**src/rtl/prg_load_sequencer.sv**
```systemverilog
// Streams PRG/CRT download bytes into the external memory port, then patches the BASIC end pointers.
// One write outstanding at a time; bytes arriving while a write waits for mem_ack are dropped and flagged.
module prg_load_sequencer #(
  parameter logic [15:0] CART_ADDR  = 16'hA000,
  parameter int          RESET_HOLD = 4
) (
  input  logic        i_clk_sys,
  input  logic        i_reset,
  input  logic        i_dl_active,
  input  logic        i_dl_wr,
  input  logic [15:0] i_dl_addr,
  input  logic [7:0]  i_dl_data,
  input  logic        i_raw_mode,
  output logic        o_mem_req,
  output logic [15:0] o_mem_addr,
  output logic [7:0]  o_mem_data,
  input  logic        i_mem_ack,
  output logic        o_busy,
  output logic        o_overrun,
  output logic        o_force_reset,
  output logic [15:0] o_end_addr
);

  typedef enum logic [2:0] {S_IDLE, S_LOAD, S_LWAIT, S_INJ, S_RST} state_t;

  state_t      r_state;
  logic [15:0] r_ptr;
  logic        r_req;
  logic [15:0] r_addr;
  logic [7:0]  r_data;
  logic        r_overrun;
  logic        r_force;
  logic        r_auto;
  logic        r_wrote;
  logic [2:0]  r_inj_idx;
  logic [7:0]  r_rst_cnt;

  logic        w_hdr_lo;
  logic        w_hdr_hi;
  logic        w_raw_first;
  logic [15:0] w_wr_addr;
  logic [7:0]  w_inj_base;
  logic [15:0] w_inj_addr;
  logic [7:0]  w_inj_data;

  assign w_hdr_lo    = !i_raw_mode && (i_dl_addr == 16'd0);
  assign w_hdr_hi    = !i_raw_mode && (i_dl_addr == 16'd1);
  assign w_raw_first =  i_raw_mode && (i_dl_addr == 16'd0);
  assign w_wr_addr   = w_raw_first ? CART_ADDR : r_ptr;

  // Pointer pairs live at $2D/$2F/$31 (lo, hi) and $AE/$AF.
  always_comb begin
    w_inj_base = 8'hAE;
    case (r_inj_idx[2:1])
      2'd0:    w_inj_base = 8'h2D;
      2'd1:    w_inj_base = 8'h2F;
      2'd2:    w_inj_base = 8'h31;
      default: w_inj_base = 8'hAE;
    endcase
  end

  assign w_inj_addr = {8'h00, w_inj_base + {7'd0, r_inj_idx[0]}};
  assign w_inj_data = r_inj_idx[0] ? r_ptr[15:8] : r_ptr[7:0];

  always_ff @(posedge i_clk_sys) begin
    if (i_reset) begin
      r_state   <= S_IDLE;
      r_ptr     <= 16'd0;
      r_req     <= 1'b0;
      r_addr    <= 16'd0;
      r_data    <= 8'd0;
      r_overrun <= 1'b0;
      r_force   <= 1'b0;
      r_auto    <= 1'b0;
      r_wrote   <= 1'b0;
      r_inj_idx <= 3'd0;
      r_rst_cnt <= 8'd0;
    end else begin
      case (r_state)
        S_IDLE: begin
          if (i_dl_active) begin
            r_state   <= S_LOAD;
            r_overrun <= 1'b0;
            r_wrote   <= 1'b0;
            r_auto    <= 1'b0;
          end
        end
        S_LOAD: begin
          if (!i_dl_active) begin
            r_inj_idx <= 3'd0;
            r_state   <= r_wrote ? S_INJ : S_IDLE;
          end else if (i_dl_wr) begin
            if (w_hdr_lo) begin
              r_ptr[7:0] <= i_dl_data;
            end else if (w_hdr_hi) begin
              r_ptr[15:8] <= i_dl_data;
            end else begin
              r_req   <= 1'b1;
              r_addr  <= w_wr_addr;
              r_data  <= i_dl_data;
              r_state <= S_LWAIT;
              if (w_raw_first) r_ptr <= CART_ADDR;
              if (!r_wrote && (w_wr_addr == CART_ADDR)) r_auto <= 1'b1;
            end
          end
        end
        S_LWAIT: begin
          if (i_dl_wr) r_overrun <= 1'b1;
          if (i_mem_ack) begin
            r_req   <= 1'b0;
            r_ptr   <= r_ptr + 16'd1;
            r_wrote <= 1'b1;
            r_state <= S_LOAD;
          end
        end
        S_INJ: begin
          // Issuing only while req is low guarantees an idle cycle between writes.
          if (!r_req) begin
            r_req  <= 1'b1;
            r_addr <= w_inj_addr;
            r_data <= w_inj_data;
          end else if (i_mem_ack) begin
            r_req     <= 1'b0;
            r_inj_idx <= r_inj_idx + 3'd1;
            if (r_inj_idx == 3'd7) begin
              if (r_auto) begin
                r_state   <= S_RST;
                r_force   <= 1'b1;
                r_rst_cnt <= 8'(RESET_HOLD - 1);
              end else begin
                r_state <= S_IDLE;
              end
            end
          end
        end
        S_RST: begin
          if (r_rst_cnt == 8'd0) begin
            r_force <= 1'b0;
            r_auto  <= 1'b0;
            r_state <= S_IDLE;
          end else begin
            r_rst_cnt <= r_rst_cnt - 8'd1;
          end
        end
        default: r_state <= S_IDLE;
      endcase
    end
  end

  assign o_mem_req     = r_req;
  assign o_mem_addr    = r_addr;
  assign o_mem_data    = r_data;
  assign o_busy        = (r_state != S_IDLE);
  assign o_overrun     = r_overrun;
  assign o_force_reset = r_force;
  assign o_end_addr    = r_ptr;

endmodule

```
**config.mk**
```make
export PLATFORM = ihp-sg13g2
export DESIGN_NAME = prg_load_sequencer
export DESIGN_NICKNAME = d
export VERILOG_FILES = /design/src/rtl/prg_load_sequencer.sv
export SDC_FILE = /design/constraint.sdc
export NUM_CORES = 1
export LEC_CHECK = 0
export ABC_AREA = 1
export BUFFER_PORTS_ARGS = -buffer_cell sg13g2_buf_4
export CORE_ASPECT_RATIO = 1.1
export CORE_MARGIN = 25
export CORE_UTILIZATION = 30
export DETAILED_ROUTE_END_ITERATION = 12
export PLACE_DENSITY = 0.51
export SLEW_MARGIN = 40
export SYNTH_ARGS = -nofsm -noshare
export SYNTH_HDL_FRONTEND = slang
export SYNTH_SLANG_ARGS = --single-unit
```
**constraint.sdc**
```tcl
create_clock -name i_clk_sys -period 1.34 [get_ports i_clk_sys]
set_input_delay 0.268 -clock i_clk_sys [delete_from_list [all_inputs] [get_ports i_clk_sys]]
set_output_delay 0.268 -clock i_clk_sys [all_outputs]
set_load 0.03 [all_outputs]
```
==> flow_results.org, run 1 <==
** Status
- Result of the run :: finished, violations left
- Violations in the final reports :: fanout limit, setup timing

** Clock tree
- Clock slew at the register clock pins of the worst setup and hold paths :: 0.03 ns
- CTS max path bufs :: 2
- TritonCTS built the clock tree.
- Clock tree synthesis inserted a total of 17 buffers.
- Clock latency on the worst-skew pair, taken at its later pin, is 0.30 ns.
- The cell sitting at the root of the clock tree is a sg13g2_buf_8.
- The clock net in this run drives a total of 59 sinks.
- H-tree depth reported by CTS :: 4

** Setup path
- Crit path kind :: reg -> reg
- Data on the critical path is required at its endpoint by 1.51 ns.
- At the worst endpoint, the arrival time is 1.58 ns.
- Setup crit end kind :: flop
- STA classifies the critical path startpoint as a flop.
- Along the worst path, the maximum fanout reaches 3.

** GRT
- The first global-routing pass estimated 27,980 um of wire.
- In the global route stage, overall resource usage came out at 0.06390.
- Antenna violations before repair :: 0
- Metal4 usage :: 0
- Vias in the first global route :: 4,231
- Metal2 is the most crowded layer.
- GR Layer Usage Metal3 :: 0.09369
- Largest net degree at the start of global routing :: 17
- GR Util Metal2 :: 0.1703
- Summed over all layers, the global routing overflow is 0.

** Detailed routing
- The detailed router finished its first iteration with 237 violations.
- Mean routed wirelength per cell :: 23.34 um
- Antenna-violating nets left :: 0
- After detailed routing, the number of remaining DRC violations is 0.
- 1st-pass router iterations :: 4
- Vias after detailed routing :: 4,242
- Using the TritonRoute via totals, the vias-per-cell ratio works out to 5.383.
- Total wirelength of the detailed-routed design :: 18,390 um

** Die
- In this run the horizontal extent of the chip is 190.7 um.
- The total area inside the core boundary comes to 0.02119 mm2.
- The initial utilization of the core area, before any placement, comes to 0.3083.
- Measured along the y axis, the die boundary spans 204.8 um.
- Top-Level Pins :: 74
- Row generation in the floorplan step produced 40 rows.
- The die covers 0.03905 mm2.
- The flow inserted 0 tap cells.

** Power and ir drop
- Cell internal pwr :: 5.801 mW
- Maximum resistive drop on vdd :: 0.01729 V
- Total power per unit cell area :: 796.3 mW/mm2
- For this design the total switching power over the nets is 2.371 mW.
- Pleak :: 745.4 nW
- Register share of total power :: 0.362
- Switching Fraction :: 0.2901
- The share of total power dissipated in combinational logic is 0.321.
- Clock power frac :: 0.317

** Final layout
- Once layout is done, the placed cells without fillers occupy 0.01026 mm2.
- Fraction of layout cells with a size suffix above 1 :: 0.2475
- The final layout contains 806 nets.
- Core occupancy in the finished layout :: 0.4842
- Leaving out fill and tap cells, the most frequent cells in the layout are sg13g2_buf_1, sg13g2_buf_4, sg13g2_a21oi_1.
- Leading cell type in the layout, fill and taps excluded :: sg13g2_buf_1
- Inserted Diodes :: 0
- The area growth from synthesis to layout is 57.07%.

** Logic synthesis
- Post-synthesis register bit count :: 59
- The fraction of the mapped netlist area in compound gates came to 0.2338.
- Multiplexer share of the synthesized area :: 0.002777
- Average cell area after synthesis :: 13.39 um2
- After synthesis the cells add up to 0.006534 mm2.
- Prevailing post-synth register cell :: sg13g2_dfrbpq_1
- Instance count of the mapped netlist :: 488
- Synthesis Warnings :: 1
- Number of distinct standard cells referenced by the synthesized netlist :: 31
- Fraction of the mapped netlist area in simple logic gates :: 0.2369
- Post-synthesis sequential area ratio :: 0.4424
- Combinational family with the most area after synthesis :: simple AND/OR/NAND/NOR gates
- Of the total synthesized cell area, the portion taken by XOR and XNOR cells is 0.002222.

** STA
- The smallest clock period supported by the final layout is computed as 1.403 ns.
- The clock arrives with 0.01518 ns of skew.
- Setup repair after global routing could not meet its margin everywhere.
- Final setup vio count :: 13
- The max-fanout violation count is 1.
- Slew at the pin closest to its max-slew limit :: 0.2399 ns
- After layout, the worst setup slack is -0.06319 ns.
- Fin crit share :: 1.047
- Number of pins with negative max-slew slack in the final report :: 0
- The final number of hold-violating endpoints came to 0.
- Derived from the worst setup path, the maximum achievable clock frequency is 0.7127 GHz.
- Measured against its own limit, the worst slew margin works out to 0.9043.

** Run
- Max cap viols :: 0

** Placement
- After detailed placement, the total cell area comes to 0.008863 mm2.
- Final Wtd Congestion :: 0.4966
- Input and output buffers added on the ports amount to 73.
- Before CTS, the worst setup slack after placement is -0.2550 ns.
- Detailed placement ended at an HPWL of 14,730 um.

** Hold path
- Hold crit path type :: in -> reg
[path summary, 6_finish.rpt]
check / slack, ns / startpoint / endpoint / depth (start not counted)
max reg2reg: -0.06 / r_state[0] / o_end_addr[7] / 15
min: 0.16 / i_reset / o_end_addr[3] / 2
min reg2reg: 0.29 / r_auto / r_auto / 2
max: -0.06 / r_state[0] / o_end_addr[7] / 15
[per-layer routing]
layer,routed length (um),vias up
Metal5,0,-
Metal4,493,0
Metal3,7461,90
Metal2,10440,1907
Metal1,-,2245
[flip-flops by register name, summed over array words and instances (netlist names)]
signal         flops
r_state            3
o_mem_req          1
r_wrote            1
o_end_addr        16
r_auto             1
r_inj_idx          3
o_force_reset      1
o_mem_data         8
o_mem_addr        16
r_rst_cnt          8
o_overrun          1
[Yosys cell counts (6+ instances only)]
library cell	count	area, um2
sg13g2_inv_1	51	277.6
sg13g2_inv_2	7	50.80
sg13g2_buf_1	16	116.1
sg13g2_dfrbpq_1	59	2890
sg13g2_nand2b_1	6	54.43
sg13g2_nand2_1	48	348.4
sg13g2_nand3_1	15	136.1
sg13g2_a21oi_1	85	771.1
sg13g2_nor4_1	7	76.20
sg13g2_nor3_1	18	163.3
sg13g2_a22oi_1	12	130.2
sg13g2_o21ai_1	60	544.3
sg13g2_nor2_1	60	435.5
[per-stage QoR]
| step | power, mW | TNS (ns) | hold slack (ns) | std cells |
|---|---|---|---|---|
| after detailed placement | 5.231 | -7.624 | 0.2780 | 729 |
| after floorplan | 4.203 | -0.1611 | 0.2604 | 546 |
| after global placement | 5.225 | -6.919 | 0.2746 | 729 |
| after global routing | 8.612 | -2.897 | 0.1615 | 788 |
| final | 8.172 | -0.4075 | 0.1586 | 788 |
| after CTS | 7.923 | -0.1584 | 0.1332 | 775 |
[power groups by stage]
stage	clock (mW)	combinational, mW	sequential [mW]
floorplan	0	1.02	3.18
global placement	0	2.26	2.97
detailed placement	0	2.26	2.97
CTS	2.65	2.32	2.95
global route	2.74	2.89	2.98
finish	2.59	2.63	2.96
[critical path: stages (launching register included)]
cell and delay, ns:
sg13g2_dfrbpq_2 0.20, sg13g2_inv_4 0.03, sg13g2_nor3_2 0.14, sg13g2_buf_1 0.11, sg13g2_inv_2 0.04, sg13g2_a21oi_2 0.08
sg13g2_a21oi_2 0.05, sg13g2_inv_2 0.04, sg13g2_a21oi_2 0.04, sg13g2_nand2_2 0.05, sg13g2_inv_2 0.03, sg13g2_o21ai_1 0.09
sg13g2_buf_2 0.15, sg13g2_buf_2 0.09, sg13g2_a21oi_2 0.05, sg13g2_nor3_2 0.09
[cells by family after synthesis]
logic type | after synthesis
AO/OA/AOI/OAI | 163
XOR/XNOR | 1
buffers and inverters | 81
flip-flops | 59
multiplexers | 1
other | 1
AND/OR/NAND/NOR | 182
[timing repair]
item                       4_1_cts  5_1_grt
resized for setup                6       63
setup endpoints to repair       34       55
pin swaps                        7       17
hold buffers                     0        0
setup buffers                   16       19
[final cells by class]
class / instances / area [um2]
inverters: 58 / 361.1
clock buffers: 26 / 814.7
multi-input cells: 347 / 3317
clock inverters: 5 / 27.22
flip-flops and latches: 59 / 2903
fillers: 1305 / 10930
repair buffers: 234 / 2411
tie cells: 59 / 428.2
No activity file was read; power rests on OpenSTA's default activity.
==> run 2: changes to the inputs <==
Settings changed: CORE_ASPECT_RATIO 1.1 to default.
==> flow_results.org, run 2 (synthesis gave the netlist of run 1 again) <==
** Status
- Result of the run :: finished, violations left (unchanged)
- Violations in the final reports: fanout limit, setup timing (unchanged).

** GRT
- The via count of the first global-routing pass was 4,138 (was 4,231).
- The global-route wire length before repair was 27,480 um (was 27,980 um).
- The remaining global-route overflow came to 0 (unchanged).
- Largest net degree at the start of global routing :: 17 (unchanged)
- Total Routing Usage GR :: 0.06188 (was 0.06390)
- Antenna violations before repair :: 0 (unchanged)

** Die
- The core region area came to 0.02110 mm2 (was 0.02119 mm2).
- The top-level port count was 74 (unchanged).
- The height of the chip was 197.6 um (was 204.8 um).
- The starting density of the core was 0.3097 (was 0.3083).
- Die area :: 0.03904 mm2 (was 0.03905 mm2)
- The die width was 197.6 um (was 190.7 um).
- Number of cell rows :: 38 (was 40)
- The number of well taps is 0 (unchanged).

** Setup path
- Ordered list of cells on the worst path :: inv_2 > nor3_2 > nand4_1 > buf_2 > nor3_2 > nand4_1 > buf_2 > buf_1 > buf_8 > nor2_2 > nor2_2 > o21ai_1 > and3_1 (was inv_4 > nor3_2 > buf_1 > inv_2 > a21oi_2 > a21oi_2 > inv_2 > a21oi_2 > nand2_2 > inv_2 > o21ai_1 > buf_2 > buf_2 > a21oi_2 > nor3_2)
- The buffers plus inverters on the worst setup path came to 5 (was 7).
- The critical setup path kind is reg -> reg (unchanged).
- The data arrival time of the worst path is 1.62 ns (was 1.58 ns).
- Launching element of the worst setup path :: o_end_addr[2] (was r_state[0])
- Destination of the worst register-to-register timing path :: o_end_addr[13] (was o_end_addr[7])
- The worst flop-to-flop path startpoint is o_end_addr[2] (was r_state[0]).
- Setup crit end kind :: flop (unchanged)
- Crit-path max FO :: 3 (unchanged)
- The path depth of the worst reg2reg path was 13 (was 15).
- Worst-path cell with the longest stage delay :: sg13g2_dfrbpq_2 (unchanged)
- Highest cell delay on the worst timing path :: 0.18 ns (was 0.20 ns)
- The kind of start point of the critical path was a flop (unchanged).
- CP Depth :: 13 (was 15)
- Data required time at the worst endpoint :: 1.51 ns (about the same)
- The register-to-register path setup slack was -0.11 ns (was -0.06 ns).
- Worst setup path endpoint :: o_end_addr[13] (was o_end_addr[7])
- The family of cells with the greatest summed delay on the critical path is simple AND/OR/NAND/NOR gates (was buffers and inverters).

** Clock tree
- H-tree depth reported by CTS :: 4 (unchanged)
- CTS max path bufs :: 2 (unchanged)
- The number of buffers added by the clock tree synthesis step was 17 (unchanged).
- The insertion delay of the later-clocked pin in the worst-skew pair came to 0.30 ns (about the same).
- The root buffer cell is sg13g2_buf_8 (unchanged).
- CTS Sinks :: 59 (unchanged)
- The clock-pin slew on the worst setup and hold paths is 0.03 ns (about the same).
- The clock tree from TritonCTS is done (unchanged).
- The hold-fix buffer count after cts came to 0 (unchanged).

** Hold path
- Hold crit path type :: in -> reg (unchanged)
- Worst Hold Launch :: i_reset (unchanged)

** Placement
- The routability-driven placement congestion ratio was 0.5003 (was 0.4966).
- The HPWL after detailed placement is 14,620 um (was 14,730 um).
- Area after detailed placement :: 0.008845 mm2 (was 0.008863 mm2)
- The quantity of I/O buffers inserted on ports came to 73 (unchanged).

** Final layout
- The post-route core utilization is 0.4890 (was 0.4842).
- Fraction of layout cells with a size suffix above 1 :: 0.2625 (was 0.2475)
- The most common library cell in the layout ignoring fill and taps is sg13g2_buf_1 (unchanged).
- The final instance area is 0.01032 mm2 (was 0.01026 mm2).
- The number of antenna repair diodes was 0 (unchanged).
- Highest-count cells in the layout ignoring fill and taps :: sg13g2_buf_1, sg13g2_buf_4, sg13g2_a21oi_1 (unchanged)
- The signed area change from the synthesized netlist to the final layout was 57.90% (was 57.07%).
- Total number of nets in the final design :: 799 (was 806)

** Detailed routing
- Routed wl Metal4 :: 623 um (was 493 um)
- The detailed-route wire length is 18,420 um (was 18,390 um).
- The post-route DRC violation count is 0 (unchanged).
- Vias/cell :: 5.353 (was 5.383)
- The initial DRC count was 209 (was 237).
- Mean routed wirelength per cell :: 23.59 um (was 23.34 um)
- Routed Metal2 length :: 10,390 um (was 10,440 um)
- The sum of Metal3 wire segment lengths after detailed routing is 7409 um (was 7461 um).
- The first-pass iteration count of the detailed router came to 4 (unchanged).
- Vias after detailed routing :: 4,181 (was 4,242)
- The count of nets left with antenna violations after detail routing is 0 (unchanged).

** STA
- Number of hold-slack violations in the final timing report :: 0 (unchanged)
- The final clock skew came to 0.02874 ns (was 0.01518 ns).
- Highest clock rate :: 0.6904 GHz (was 0.7127 GHz)
- The max-fanout violation count was 1 (unchanged).
- Final setup vio count :: 8 (was 13)
- Smallest setup slack after layout :: -0.1085 ns (was -0.06319 ns)
- The part of the cycle the worst path needs came to 1.081 (was 1.047).
- Final hold slack :: 0.1421 ns (was 0.1586 ns)
- Slew at the pin closest to its max-slew limit :: 0.2821 ns (was 0.2399 ns)
- Setup repair after global routing missed its margin: yes (unchanged).
- The worst slew slack as a fraction of its limit was 0.8875 (was 0.9043).
- The final-layout setup total negative slack is -0.4384 ns (was -0.4075 ns).
- The final critical path time including I/O delays and setup is 1.448 ns (was 1.403 ns).
- Number of pins with negative max-slew slack in the final report :: 0 (unchanged)

** Power and ir drop
- Pleak :: 739.3 nW (was 745.4 nW)
- The maximum resistive drop on vdd was 0.01467 V (was 0.01729 V).
- Total power per unit cell area :: 792.4 mW/mm2 (was 796.3 mW/mm2)
- The power after layout is 8.175 mW (was 8.172 mW).

** Run
- The count of max-cap constraint violations was 0 (unchanged).
## run 2: how the worst min path moves through the flow
stage | depth (start not counted) | endpoint
after floorplan | 2 | r_auto
after global placement | 2 | r_auto
after detailed placement | 2 | r_auto
after CTS | 2 | o_end_addr[2]
after global routing | 2 | o_end_addr[2]
final | 2 | o_end_addr[2]
## run 2: report_power, final
part	internal (mW)	switching (mW)	total (mW)
combinational	1.13	1.49	2.62
sequential	2.81	0.150	2.96
clock	1.87	0.728	2.60
## run 2: repair_timing
item	CTS	global route
setup buffers	15	20
resized for setup	9	76
setup endpoints to repair	41	52
pin swaps	7	27
## run 2: layout make-up
cell class | count | area (um2)
clock buffers | 26 | 814.7
clock inverters | 5 | 27.22
fillers | 1289 | 10780
tie cells | 59 | 428.2
flip-flops and latches | 59 | 2905
repair buffers | 227 | 2480
multi-input cells | 347 | 3313
inverters | 58 | 348.4
## run 2: through the flow
stage          worst slack [ns]  instances
2_1_floorplan          -0.08699        546
3_3_place_gp            -0.2300        723
3_5_place_dp            -0.2514        723
4_1_cts                -0.05073        768
5_1_grt                 -0.2869        781
6_report                -0.1085        781
## run 2: metal layers
layer | up-vias | GRT usage | part of all wire
Metal5 | - | 0 | 0
Metal4 | 0 | 0 | 0.034
Metal2 | 1865 | 0.1627 | 0.56
Metal1 | 2221 | - | -
Metal3 | 95 | 0.09257 | 0.40
==> run 3: changes to the inputs <==
Settings changed: BUFFER_PORTS_ARGS -buffer_cell sg13g2_buf_4 to -buffer_cell sg13g2_buf_2.
==> flow_results.org, run 3 (synthesis gave the netlist of run 1 again) <==
** Status
- Result of the run :: finished, violations left (unchanged)
- Violations in the final reports: fanout limit, setup timing (unchanged).

** Clock tree
- TritonCTS clock tree :: done (unchanged)
- The root buffer cell is sg13g2_buf_8 (unchanged).
- The insertion delay of the later-clocked pin in the worst-skew pair came to 0.30 ns (about the same).
- The number of sinks on the clock net came to 59 (unchanged).
- Number of buffers created by CTS :: 17 (unchanged)
- The maximum number of buffers from clock root to sink was 2 (unchanged).
- Clock slew at the register clock pins of the worst setup and hold paths :: 0.03 ns (about the same)
- H-tree depth reported by CTS :: 4 (unchanged)

** Final layout
- The fraction of final layout cells with drive strength greater than 1 was 0.2615 (was 0.2625).
- Inserted Diodes :: 0 (unchanged)
- The signed area change from the synthesized netlist to the final layout is 50.46% (was 57.90%).
- Number of inserted filler cells in the final layout :: 1,370 (was 1,289)
- Layout Cells excl Fill :: 780 (was 781)
- The post-route core utilization came to 0.4659 (was 0.4890).
- Leading cell type in the layout, fill and taps excluded :: sg13g2_buf_1 (unchanged)
- The final net count came to 798 (was 799).
- Highest-count cells in the layout ignoring fill and taps: sg13g2_buf_1, sg13g2_buf_2, sg13g2_a21oi_1 (was sg13g2_buf_1, sg13g2_buf_4, sg13g2_a21oi_1).

** Hold path
- The type of the most critical hold path is in -> reg (unchanged).

** STA
- Slew at the pin closest to its max-slew limit :: 0.2584 ns (was 0.2821 ns)
- The final clock skew is 0.004434 ns (was 0.02874 ns).
- The worst slew slack as a fraction of its limit came to 0.8969 (was 0.8875).
- Smallest setup slack after layout :: -0.08073 ns (was -0.1085 ns)
- Highest clock rate :: 0.7039 GHz (was 0.6904 GHz)
- The part of the cycle the worst path needs came to 1.060 (was 1.081).
- The final number of hold-violating endpoints is 0 (unchanged).
- The final number of setup-violating endpoints was 10 (was 8).
- The final critical path time including I/O delays and setup is 1.421 ns (was 1.448 ns).
- The max-fanout violation count is 1 (unchanged).
- The number of pins with negative max-slew slack in the final report was 0 (unchanged).
- Setup repair after global routing missed its margin :: yes (unchanged)

** Die
- The top-level port count was 74 (unchanged).
- The die width is 197.6 um (unchanged).
- The number of well taps came to 0 (unchanged).
- Number of cell rows :: 38 (unchanged)
- Initial standard-cell utilization of the core :: 0.3097 (unchanged)
- The height of the chip came to 197.6 um (unchanged).
- The area of the die was 0.03904 mm2 (unchanged).
- Placeable core region :: 0.02110 mm2 (unchanged)

** Detailed routing
- The post-route DRC violation count came to 0 (unchanged).
- Uppermost routed layer :: Metal4 (unchanged)
- Vias after detailed routing :: 4,114 (was 4,181)
- Detailed Route Iter0 Violations :: 194 (was 209)
- The wire length on Metal2 came to 10,190 um (was 10,390 um).
- The count of nets left with antenna violations after detail routing came to 0 (unchanged).
- Vias/cell :: 5.274 (was 5.353)
- Mean routed wirelength per cell :: 23.61 um (was 23.59 um)
- Total wirelength of the detailed-routed design :: 18,420 um (about the same)
- Routed wl Metal4 :: 675 um (was 623 um)
- The sum of Metal3 wire segment lengths after detailed routing is 7545 um (was 7409 um).
- The first-pass iteration count of the detailed router is 4 (unchanged).

** Power and ir drop
- The maximum resistive drop on vdd came to 0.02833 V (was 0.01467 V).
- The total power density per cell area came to 811.3 mW/mm2 (was 792.4 mW/mm2).
- Pleak :: 746.4 nW (was 739.3 nW)
- The power after layout was 7.976 mW (was 8.175 mW).

** Setup path
- Worst EP arrival :: 1.59 ns (was 1.62 ns)
- Startpoint types :: flop (unchanged)
- Crit path kind :: reg -> reg (unchanged)
- The maximum fanout encountered on the critical timing path is 3 (unchanged).
- Data required time at the worst endpoint :: 1.51 ns (about the same)
- Setup crit end kind :: flop (unchanged)

** GRT
- Vias in the first global route :: 4,146 (was 4,138)
- The number of antenna violations at the first check in global routing came to 0 (unchanged).
- Largest net degree at the start of global routing :: 17 (unchanged)
- The total routing resource utilization after global routing is 0.06337 (was 0.06188).
- The global-route wire length before repair is 27,580 um (was 27,480 um).
- The remaining global-route overflow came to 0 (unchanged).

** Placement
- Final Wtd Congestion :: 0.4976 (was 0.5003)
- The worst-case setup slack after placement was -0.2396 ns (was -0.2514 ns).
- The count of placed standard cells including taps is 727 (was 723).
- Detailed placement HPWL :: 14,560 um (was 14,620 um)
- The quantity of I/O buffers inserted on ports was 73 (unchanged).

** Run
- The count of max-cap constraint violations was 0 (unchanged).
-- run 3: area by class of cell --
cell class	instances	area, um2	area share
multi-input cells	347	3322	0.3379
flip-flops and latches	59	2907	0.2957
repair buffers	226	1980	0.2014
clock buffers	26	814.7	0.08287
tie cells	59	428.2	0.04356
inverters	58	352.0	0.03581
clock inverters	5	27.22	0.002769
-- run 3: path summary, 6_finish.rpt --
| check | endpoint | startpoint | slack, ns | cells after the start |
|---|---|---|---|---|
| setup / recovery | r_state[1] | r_rst_cnt[0] | -0.08 | 12 |
| hold / removal | o_overrun | i_reset | 0.17 | 2 |
| setup reg to reg | r_state[1] | r_rst_cnt[0] | -0.08 | 12 |
| hold reg to reg | r_auto | r_auto | 0.29 | 2 |
-- run 3: what timing repair did --
item                                    4_1_cts  5_1_grt
pin swaps                                     6       21
endpoints found under the setup margin       38       51
setup buffers                                12       16
hold buffers                                  0        0
gates resized for setup                      20       59
-- run 3: stage by stage --
stage               hold WS (ns)  TNS (ns)  instance area (um2)
floorplan                 0.2604   -0.1611                 6998
global placement          0.2721    -7.672                 8428
detailed placement        0.2786    -8.159                 8428
global route              0.1573    -2.922                 9830
CTS                       0.1659  -0.07786                 9453
finish                    0.1663   -0.3254                 9830
-- run 3: report_power, final --
part           switching [mW]  total [mW]  internal, mW
Clock                   0.732        2.60          1.87
Sequential              0.148        2.96          2.81
Combinational            1.46        2.41         0.954
Total                    2.34        7.98          5.63
-- run 3: critical path: stages (launching register included) --
cell,delay (ns)
sg13g2_dfrbpq_2,0.19
sg13g2_nor4_2,0.17
sg13g2_nand2b_2,0.08
sg13g2_nor2_2,0.07
sg13g2_nand2b_1,0.09
sg13g2_o21ai_1,0.15
sg13g2_buf_1,0.11
sg13g2_inv_2,0.04
sg13g2_nor2_2,0.08
sg13g2_nand2_2,0.09
sg13g2_buf_1,0.08
sg13g2_o21ai_1,0.09
sg13g2_a21oi_1,0.05
-- run 3: per-layer routing --
layer / vias up / global-route usage
Metal4: 0 / 0.003172
Metal5: - / 0
Metal2: 1795 / 0.1628
Metal3: 102 / 0.09531
Metal1: 2217 / -
